$ cat src/rtl/serial_subtractor.sv
// Bit-serial N-bit subtractor: D = A - B, one bit per clock, LSB first.
// start/done handshake; D and Bout only change when a full result is ready.
module serial_subtractor #(
    parameter int unsigned N = 4
) (
    input  logic         clock,
    input  logic         reset_n,
    input  logic         start,
    input  logic [N-1:0] A,
    input  logic [N-1:0] B,
    output logic         busy,
    output logic         done,
    output logic [N-1:0] D,
    output logic         Bout
);

    localparam int unsigned CW = (N > 2) ? $clog2(N) : 1;

    typedef enum logic [1:0] {StIdle, StRun, StDone} state_t;

    state_t        state, state_next;
    logic [N-1:0]  sa, sb, res;
    logic          bor;
    logic [CW-1:0] count;

    logic          d_bit, bor_next, last_bit;

    assign d_bit    = sa[0] ^ sb[0] ^ bor;
    assign bor_next = (~sa[0] & sb[0]) | (~sa[0] & bor) | (sb[0] & bor);
    assign last_bit = (count == CW'(N - 1));

    always_ff @(posedge clock or negedge reset_n) begin
        if (!reset_n) begin
            state <= StIdle;
        end else begin
            state <= state_next;
        end
    end

    always_comb begin
        state_next = state;
        unique case (state)
            StIdle:  if (start) state_next = StRun;
            StRun:   if (last_bit) state_next = StDone;
            StDone:  state_next = StIdle;
            default: state_next = StIdle;
        endcase
    end

    always_comb begin
        busy = (state == StRun);
        done = (state == StDone);
    end

    always_ff @(posedge clock or negedge reset_n) begin
        if (!reset_n) begin
            sa    <= '0;
            sb    <= '0;
            res   <= '0;
            bor   <= 1'b0;
            count <= '0;
            D     <= '0;
            Bout  <= 1'b0;
        end else begin
            unique case (state)
                StIdle: begin
                    if (start) begin
                        sa    <= A;
                        sb    <= B;
                        res   <= '0;
                        bor   <= 1'b0;
                        count <= '0;
                    end
                end
                StRun: begin
                    sa    <= sa >> 1;
                    sb    <= sb >> 1;
                    res   <= {d_bit, res[N-1:1]};
                    bor   <= bor_next;
                    count <= count + 1'b1;
                    // Publish the whole result on the final bit, never a partial one.
                    if (last_bit) begin
                        D    <= {d_bit, res[N-1:1]};
                        Bout <= bor_next;
                    end
                end
                default: ;
            endcase
        end
    end

endmodule

$ cat config.mk
export PLATFORM = ihp-sg13g2
export DESIGN_NAME = serial_subtractor
export DESIGN_NICKNAME = d
export VERILOG_FILES = /design/src/rtl/serial_subtractor.sv
export SDC_FILE = /design/constraint.sdc
export NUM_CORES = 1
export LEC_CHECK = 0
export BUFFER_PORTS_ARGS = -buffer_cell sg13g2_buf_4
export CAP_MARGIN = 20
export CORE_ASPECT_RATIO = 1.25
export CORE_MARGIN = 22
export CORE_UTILIZATION = 35
export DETAILED_ROUTE_END_ITERATION = 12
export GPL_ROUTABILITY_DRIVEN = 0
export GPL_TIMING_DRIVEN = 0
export MAX_ROUTING_LAYER = Metal4
export PLACE_DENSITY = 0.61
export SETUP_SLACK_MARGIN = 0.15
export SYNTH_ARGS = -nofsm -noshare
export SYNTH_HDL_FRONTEND = slang
export SYNTH_SLANG_ARGS = --single-unit
$ cat constraint.sdc
create_clock -name clock -period 0.95 [get_ports clock]
set_input_delay 0.0475 -clock clock [delete_from_list [all_inputs] [get_ports clock]]
set_output_delay 0.0475 -clock clock [all_outputs]
set_load 0.005 [all_outputs]
==> results.py, run 1 <==
metrics = {
    "sta": {
        "fin_skew_ps": 4.05,
        "drv_fanout": 0,
        "hold_viol": 0,
        "tightest_slew_ps": 229,
        "setup_viol": 0,
        "fin_crit_sh_pct": 86.9,
        "rsz0062_at_grt": "true",
        "period_minus_slack_ps": 825,
        "fmax_ghz": 1.21,
        "max_slew_margin_pct": 90.9,
        "drv_slew": 0,
        "setup_slack_ps": 125,
        "setup_tns_ps": 0,
    },
    "cts": {
        "htree_levels": 2,
        "clock_latency_ps": 190,
        "clk_pin_slew_worst_paths_ps": 40,
        "clockBufferDepth": 2,
        "cts_root_buf": "buf_4",
        "cts-buffers-inserted": 5,
        "cts_hold_buf": 0,
        "cts.sinks": 21,
        "cts_tree": "built",
    },
    "worst_setup_path": {
        "crit_required_ps": 1020,
        "crit_cells": 5,
        "path_class": "register to register",
        "crit_chain": "inv_2 -> nor2_2 -> and3_1 -> buf_8 -> mux2_1",
        "end_kind": "register",
        "cp_top_family": "simple AND/OR/NAND/NOR gates",
        "slowest_stage": "dfrbpq_2",
        "start_kind": "register",
        "worstPathMaxFanout": 6,
        "r2r-start": "state[0]",
        "rr_worst_depth": 5,
        "reg2reg_slack_ps": 120,
        "r2r_end": "D[3]",
        "slowest_delay_ps": 210,
        "worst-path-buf-inv": 2,
        "crit_arrival_ps": 900,
    },
    "route": {
        "drc": 0,
        "drt-initial-drc-count": 18,
        "drt-pass1-iter-count": 4,
        "routed_wl_mm": 3.44,
        "detail_route.wl_per_cell_um": 24.9,
        "via_per_inst": 6.02,
        "via_count": 831,
        "ant_nets": 0,
    },
    "job": {
        "maxCapViolations": 0,
    },
    "synth": {
        "syn-num-nets": 97,
        "ys_ff_latch": 21,
        "yosysWarningCount": 1,
        "netlist_instances": 86,
        "synth_cell_type_count": 18,
        "synth_top_area_share_pct": 60.3,
        "synthesis.area_um2": 1710,
        "synth_area_leaders": "dfrbpq_1 60%, a22oi_1 12%, mux2_1 6.4%",
        "yosysSeqAreaShare_pct": 60.3,
        "syn_avg_cell_area_um2": 19.8,
        "yosysTopAreaCell": "dfrbpq_1",
    },
    "worst_hold_path": {
        "worst_hold_path_type": "primary input to register",
        "holdPathStages": 3,
        "worstHoldEndpoint": "sb[1]",
        "hp-start": "B[1]",
    },
    "layout": {
        "area_delta_synth_final_pct": 40.3,
        "fin_util_pct": 51.1,
        "final_common_cell": "buf_4",
        "num-nets-final": 148,
        "drive_above_1_share_pct": 31.2,
        "n_antenna_cell": 0,
        "mostFrequentLayoutCells": "21 x buf_4, 19 x a22oi_1, 18 x dfrbpq_1, 18 x buf_1, 12 x o21ai_1",
    },
    "floorplan": {
        "die_area_um2": 13000,
        "die_w_um": 106,
        "initial_core_util_pct": 36.4,
        "core_area_um2": 4680,
        "tap_cells": 0,
        "die_h_um": 122,
        "rows": 20,
        "io_pins": 18,
    },
    "power_and_ir_drop": {
        "p_leak_nw": 162,
        "irDropWorstVdd_mv": 7.47,
        "cellPowerDensity_nw_per_um2": 1540,
    },
    "grt": {
        "grt_max_degree": 9,
        "grt_pass1_wl_mm": 5.26,
        "grt.overflow.total": 0,
        "grt_pass1_vias": 816,
        "track_usage_pct": 5.46,
        "antenna_found_initial": 0,
    },
    "placed_design": {
        "io_buffers": 17,
        "preCtsSetupSlack_ps": -23.4,
        "dp_hpwl_mm": 2.29,
    },
    "outcome": {
        "status": "finished clean",
    },
}
[worst max path at each step]
stage / slack [ps] / end / startpoint
2_1_floorplan: 170 / D[3] / state[0]
3_3_place_gp: 110 / Bout / state[0]
3_5_place_dp: -20 / sb[0] / state[1]
4_1_cts: 130 / busy / state[0]
5_1_grt: 90 / bor / state[1]
6_report: 120 / D[3] / state[0]
[timing repair]
item                                    CTS  global route
endpoints found under the setup margin   21            18
pin swaps                                 4             5
resized for setup                        14             8
setup buffers                            10             9
[cell families after synthesis]
| logic type | count (synthesis) | synth area share (%) |
|---|---|---|
| compound gates | 33 | 19.5 |
| xor+xnor | 2 | 1.70 |
| buf+inv | 13 | 6.17 |
| mux | 6 | 6.39 |
| simple gates | 11 | 5.85 |
| flops | 21 | 60.3 |
[routing by layer]
layer | routed length (um) | global-route usage, %
Metal5 | 0 | -
Metal3 | 1350 | 5.29
Metal2 | 2080 | 11.2
Metal4 | 13 | 0
[tightest hold or removal path: cells and delay by family]
family | cells | cell delay [ps]
buffers and inverters | 1 | 60
AO/OA/AOI/OAI | 2 | 120
[stage by stage]
step | std cells | hold slack [ps] | total power, mW | cell area, um2
final | 138 | 69.9 | 3.69 | 2390
after global routing | 138 | 64.0 | 3.88 | 2390
after CTS | 129 | 52.0 | 3.47 | 2250
after detailed placement | 111 | 259 | 2.81 | 2010
after global placement | 103 | 256 | 2.74 | 1950
after floorplan | 86 | 145 | 2.43 | 1710
[power breakdown]
group          switching [mW]  internal [mW]
Clock                   0.202          0.203
Combinational           0.532          0.850
Sequential              0.191           1.71
Total                   0.925           2.76
[cells in the mapped netlist]
cell type,instances
a21oi_1,2
a22oi_1,19
and3_1,1
buf_1,2
buf_4,1
buf_8,1
dfrbpq_1,21
inv_1,7
inv_2,2
mux2_1,6
nand2_1,3
nand2b_1,2
nand3_1,1
nor2_1,1
nor2_2,2
nor2b_1,1
o21ai_1,12
xnor2_1,2
[registers in the layout (all words and copies together) (netlist names)]
name,flops
Bout,1
D,4
bor,1
count,2
res,3
sa,4
sb,4
state,2
[area by class of cell]
cell class,instances,area (um2)
fill,269,2290
inverter,9,52.6
clock inverter,3,16.3
timing repair buffer,44,577
sequential,21,1030
clock buffer,5,72.6
multi-input combinational,52,575
buffer,4,65.3
Note: power is estimated with default switching activity, not from simulation.
==> run 2, diff against run 1 <==
- SETUP_SLACK_MARGIN: 0.15 -> 0.02
==> run 2 against run 1 <==
  * Utilization fell by 5.1 points
  * Sequential cell count did not move
  * Fmax fell by 8.0%
  * Register-to-register slack got worse by 70 ps
  * Sequential power barely moved
  * Wire length fell by 7.5%
  * Count of clock-buffer cells in the layout did not move
  * Hold slack got worse by 3.0 ps
  * Die area did not move
  * Critical path type unchanged
  * Critical endpoint is now sa[2]
  * Largest power group unchanged
  * Highest routed layer unchanged
==> results.py, run 2 (synthesis gave the netlist of run 1 again) <==
metrics = {
    "sta": {
        "fmax_ghz": 1.12,
        "setup_slack_ps": 53.3,
        "hold_viol": 0,
        "tightest_slew_ps": 346,
        "setup_viol": 0,
        "rsz0062_at_grt": "false",
        "max_slew_margin_pct": 86.2,
        "period_minus_slack_ps": 897,
        "drv_fanout": 0,
        "drv_slew": 0,
        "fin_crit_sh_pct": 94.4,
        "fin_skew_ps": 2.92,
    },
    "cts": {
        "clockBufferDepth": 2,
        "clk_pin_slew_worst_paths_ps": 40,
        "clock_latency_ps": 190,
        "cts_root_buf": "buf_4",
        "cts_hold_buf": 0,
        "cts-buffers-inserted": 5,
        "cts.sinks": 21,
        "htree_levels": 2,
        "cts_tree": "built",
    },
    "layout": {
        "num-nets-final": 132,
        "n_antenna_cell": 0,
        "largestRegisters": "D x4, sa x4, sb x4",
        "nFillCells": 283,
        "multi_input_area_um2": 572,
        "area_delta_synth_final_pct": 26.4,
        "final_common_cell": "buf_4",
        "seq_area_um2": 1030,
        "mostFrequentLayoutCells": "24 x buf_4, 19 x dfrbpq_1, 19 x a22oi_1, 12 x o21ai_1, 10 x inv_1",
        "drive_above_1_share_pct": 29.5,
    },
    "grt": {
        "grt.overflow.total": 0,
        "grt_pass1_vias": 780,
        "grt_max_degree": 9,
        "track_usage_pct": 5.26,
        "antenna_found_initial": 0,
        "grt_pass1_wl_mm": 5.01,
    },
    "route": {
        "highest-signal-layer": "Metal4",
        "wl_metal4_um": 3,
        "via_count": 746,
        "ant_nets": 0,
        "drt-initial-drc-count": 29,
        "detail_route.wl_per_cell_um": 26.1,
        "drc": 0,
        "routed_wl_mm": 3.18,
        "drt-pass1-iter-count": 4,
        "via_per_inst": 6.11,
        "wl_metal2_mm": 1.91,
        "metal3_length_mm": 1.27,
    },
    "power_and_ir_drop": {
        "p_leak_nw": 171,
        "p_total_mw": 3.30,
        "irDropWorstVdd_mv": 4.96,
        "cellPowerDensity_nw_per_um2": 1530,
    },
    "worst_setup_path": {
        "crit_arrival_ps": 960,
        "start_kind": "register",
        "worstPathMaxFanout": 8,
        "end_kind": "register",
        "reg2reg_slack_ps": 50,
        "crit_required_ps": 1010,
        "path_class": "register to register",
        "r2r-start": "state[1]",
        "rr_worst_depth": 6,
        "r2r_end": "sa[2]",
    },
    "placed_design": {
        "preCtsSetupSlack_ps": -23.4,
        "dp_hpwl_mm": 2.29,
        "io_buffers": 17,
    },
    "worst_hold_path": {
        "holdPathStages": 3,
        "worst_hold_path_type": "primary input to register",
        "worstHoldEndpoint": "sb[2]",
        "hp-start": "B[2]",
    },
    "floorplan": {
        "die_h_um": 122,
        "core_area_um2": 4680,
        "rows": 20,
        "die_area_um2": 13000,
        "tap_cells": 0,
        "initial_core_util_pct": 36.4,
        "io_pins": 18,
        "die_w_um": 106,
    },
    "job": {
        "maxCapViolations": 0,
    },
    "outcome": {
        "status": "finished clean",
    },
}
==> run 2: cell count changes in the layout (fill, tap and decap cells not counted) <==
cell and delta:
buf_8 -6, buf_2 -1, nor2_1 +1, dfrbpq_1 +1, buf_4 +3, dfrbpq_2 -1, buf_1 -11, nor2_2 -1
buf_16 -1
==> run 2: worst max path at each step <==
stage	from	endpoint	slack, ps	cells past startpoint
detailed placement	state[1]	sb[0]	-20	5
global placement	state[0]	Bout	110	5
finish	state[1]	sa[2]	50	6
floorplan	state[0]	D[3]	170	5
global route	state[1]	sa[2]	0.6	6
CTS	state[0]	busy	40	5
==> run 2: repair_timing <==
action,CTS,global route
setup buffers,2,1
pin swaps,1,0
endpoints found under the setup margin,13,10
resized for setup,6,3
==> run 2: stage by stage <==
| step | instances | TNS [ps] | utilization (%) | area [um2] | hold slack (ps) |
|---|---|---|---|---|---|
| after floorplan | 86 | 0 | - | 1710 | 145 |
| after global placement | 103 | 0 | 41.7 | 1950 | 256 |
| after detailed placement | 111 | -70.4 | 42.9 | 2010 | 259 |
| after CTS | 121 | 0 | 45.5 | 2130 | 52.0 |
| after global routing | 122 | 0 | 46.0 | 2160 | 61.8 |
| final | 122 | 0 | 46.0 | 2160 | 66.9 |
==> run 2: metal layers <==
layer	GRT usage, %	vias up
Metal5	-	-
Metal3	5.29	4
Metal4	0	0
Metal2	10.5	341
Metal1	-	401
==> run 2: layout make-up <==
cell class              instances  share of cell area [%]
flip-flops and latches         21                    47.9
multi-input cells              52                    26.5
repair buffers                 28                    16.5
clock buffers                   5                    3.37
plain buffers                   4                    2.53
inverters                       9                    2.44
clock inverters                 3                   0.758
==> run 2: worst max-delay path: stages, from the launching register on <==
cell and delay, ps:
dfrbpq_2 210, buf_4 80, buf_2 120, nor2_2 70, buf_2 110, a22oi_1 70
o21ai_1 110
==> run 2: power breakdown <==
group / switching, mW / internal (mW) / total [mW]
Combinational: 0.440 / 0.557 / 0.997
Clock: 0.209 / 0.203 / 0.412
Sequential: 0.189 / 1.70 / 1.89
==> run 3, diff against run 2 <==
- CAP_MARGIN: 20 -> unset
- PLACE_DENSITY: 0.61 -> unset
- SLEW_MARGIN: unset -> 5
==> run 3 against run 2 <==
  * Fmax increased by 4.4%
  * Via count decreased by 1.1%
  * Sequential share of layout area about the same
  * Wire length decreased by 2.2%
  * Utilization about the same
  * Non-clock buffer count unchanged
  * Combinational power decreased by 2.0%
  * Global-route usage decreased by 0.19 points
  * Worst setup slack improved by 38 ps
  * Critical endpoint is now done
  * Sequential cell count unchanged
  * Hold slack got worse by 0.67 ps
==> results.py, run 3 (synthesis gave the netlist of run 1 again) <==
metrics = {
    "grt": {
        "track_usage_pct": 5.08,
        "grt_pass1_wl_mm": 4.92,
        "grt_pass1_vias": 804,
        "antenna_found_initial": 0,
        "grt.overflow.total": 0,
        "grt_max_degree": 9,
    },
    "worst_setup_path": {
        "slowest_stage": "dfrbpq_2",
        "worstPathMaxFanout": 8,
        "worst-path-buf-inv": 3,
        "slowest_delay_ps": 210,
        "crit_required_ps": 900,
        "path_class": "register to output pin",
        "crit_chain": "buf_1 -> buf_2 -> nor2_1 -> buf_4",
        "crit_arrival_ps": 810,
        "end_kind": "output pin",
        "start_kind": "register",
        "cp_top_family": "buffers and inverters",
        "r2r-start": "state[0]",
        "startpoint": "state[0]",
    },
    "floorplan": {
        "core_area_um2": 4680,
        "die_h_um": 122,
        "tap_cells": 0,
        "die_area_um2": 13000,
        "rows": 20,
        "io_pins": 18,
        "die_w_um": 106,
        "initial_core_util_pct": 36.4,
    },
    "layout": {
        "n_antenna_cell": 0,
        "num-nets-final": 132,
        "nFillCells": 284,
        "drive_above_1_share_pct": 30.3,
        "final_common_cell": "buf_4",
        "mostFrequentLayoutCells": "26 x buf_4, 19 x dfrbpq_1, 19 x a22oi_1, 12 x o21ai_1, 10 x inv_1",
        "area_delta_synth_final_pct": 26.3,
        "largestRegisters": "D x4, sa x4, sb x4",
    },
    "sta": {
        "drv_fanout": 0,
        "rsz0062_at_grt": "false",
        "fin_skew_ps": 4.59,
        "fmax_ghz": 1.16,
        "drv_slew": 0,
        "fin_crit_sh_pct": 90.4,
        "tightest_slew_ps": 239,
        "setup_tns_ps": 0,
        "period_minus_slack_ps": 859,
        "setup_slack_ps": 91.4,
        "hold_viol": 0,
        "setup_viol": 0,
        "max_slew_margin_pct": 90.5,
    },
    "power_and_ir_drop": {
        "p_leak_nw": 171,
        "cellPowerDensity_nw_per_um2": 1520,
        "irDropWorstVdd_mv": 11.4,
    },
    "route": {
        "drt-pass1-iter-count": 4,
        "via_per_inst": 6.05,
        "via_count": 738,
        "drt-initial-drc-count": 39,
        "ant_nets": 0,
        "metal3_length_mm": 1.37,
        "wl_metal4_um": 65,
        "detail_route.wl_per_cell_um": 25.5,
        "wl_metal2_mm": 1.68,
        "routed_wl_mm": 3.11,
        "drc": 0,
    },
    "placed_design": {
        "preCtsSetupSlack_ps": -12.2,
        "io_buffers": 17,
        "dp_hpwl_mm": 2.29,
    },
    "worst_hold_path": {
        "worst_hold_path_type": "primary input to register",
        "hp-start": "A[2]",
    },
    "cts": {
        "clock_latency_ps": 190,
        "cts_tree": "built",
        "cts.sinks": 21,
        "cts-buffers-inserted": 5,
        "htree_levels": 2,
        "cts_root_buf": "buf_4",
        "cts_hold_buf": 0,
        "clk_pin_slew_worst_paths_ps": 40,
        "clockBufferDepth": 2,
    },
    "outcome": {
        "status": "finished clean",
    },
    "job": {
        "maxCapViolations": 0,
    },
}
-- run 3: area by class of cell --
class / count / area (um2) / area share [%]
inverters: 9 / 52.6 / 2.44
flip-flops and latches: 21 / 1030 / 47.9
clock buffers: 5 / 72.6 / 3.37
plain buffers: 4 / 54.4 / 2.53
repair buffers: 28 / 354 / 16.4
clock inverters: 3 / 16.3 / 0.758
multi-input cells: 52 / 572 / 26.5
-- run 3: repair_timing --
action                     in CTS  in global routing
resized for setup               3                  5
pin swaps                       1                  1
setup endpoints to repair      13                 21
setup buffers                   3                  1
-- run 3: per-layer routing --
metal	track usage (%)	share of wire (%)	vias up
Metal2	9.17	54	327
Metal4	0	2.1	0
Metal1	-	-	399
Metal3	5.81	44	12
Metal5	-	0	-
-- run 3: through the flow --
step           instances  util [%]  instance area [um2]  power [mW]  hold WS [ps]
6_report             122      46.0                 2150        3.28          66.3
4_1_cts              121      45.3                 2120        3.24          60.2
3_3_place_gp         103      41.7                 1950        2.73           253
5_1_grt              122      46.0                 2150        3.48          62.3
3_5_place_dp         110      42.8                 2000        2.80           259
2_1_floorplan         86         -                 1710        2.43           145
-- run 3: worst min-delay path: cells and delay by family --
| kind | cells | cell delay (ps) |
|---|---|---|
| AOI/OAI and AO/OA | 2 | 120 |
| buffers and inverters | 1 | 60 |
-- run 3: path summary, 6_finish.rpt --
path                            endpoint  slack, ps  cells after the start
worst max-delay path                done         90                      4
worst min-delay path               sa[2]         70                      3
worst max register to register      D[0]        110                      5
worst min register to register    res[1]        300                      2
max in group asynchronous          sa[3]        410                      3
min in group asynchronous         res[2]        240                      2
-- run 3: report_power, final --
part	switching (mW)	total, mW	internal, mW
Sequential	0.189	1.89	1.71
Combinational	0.433	0.977	0.544
Clock	0.202	0.406	0.203
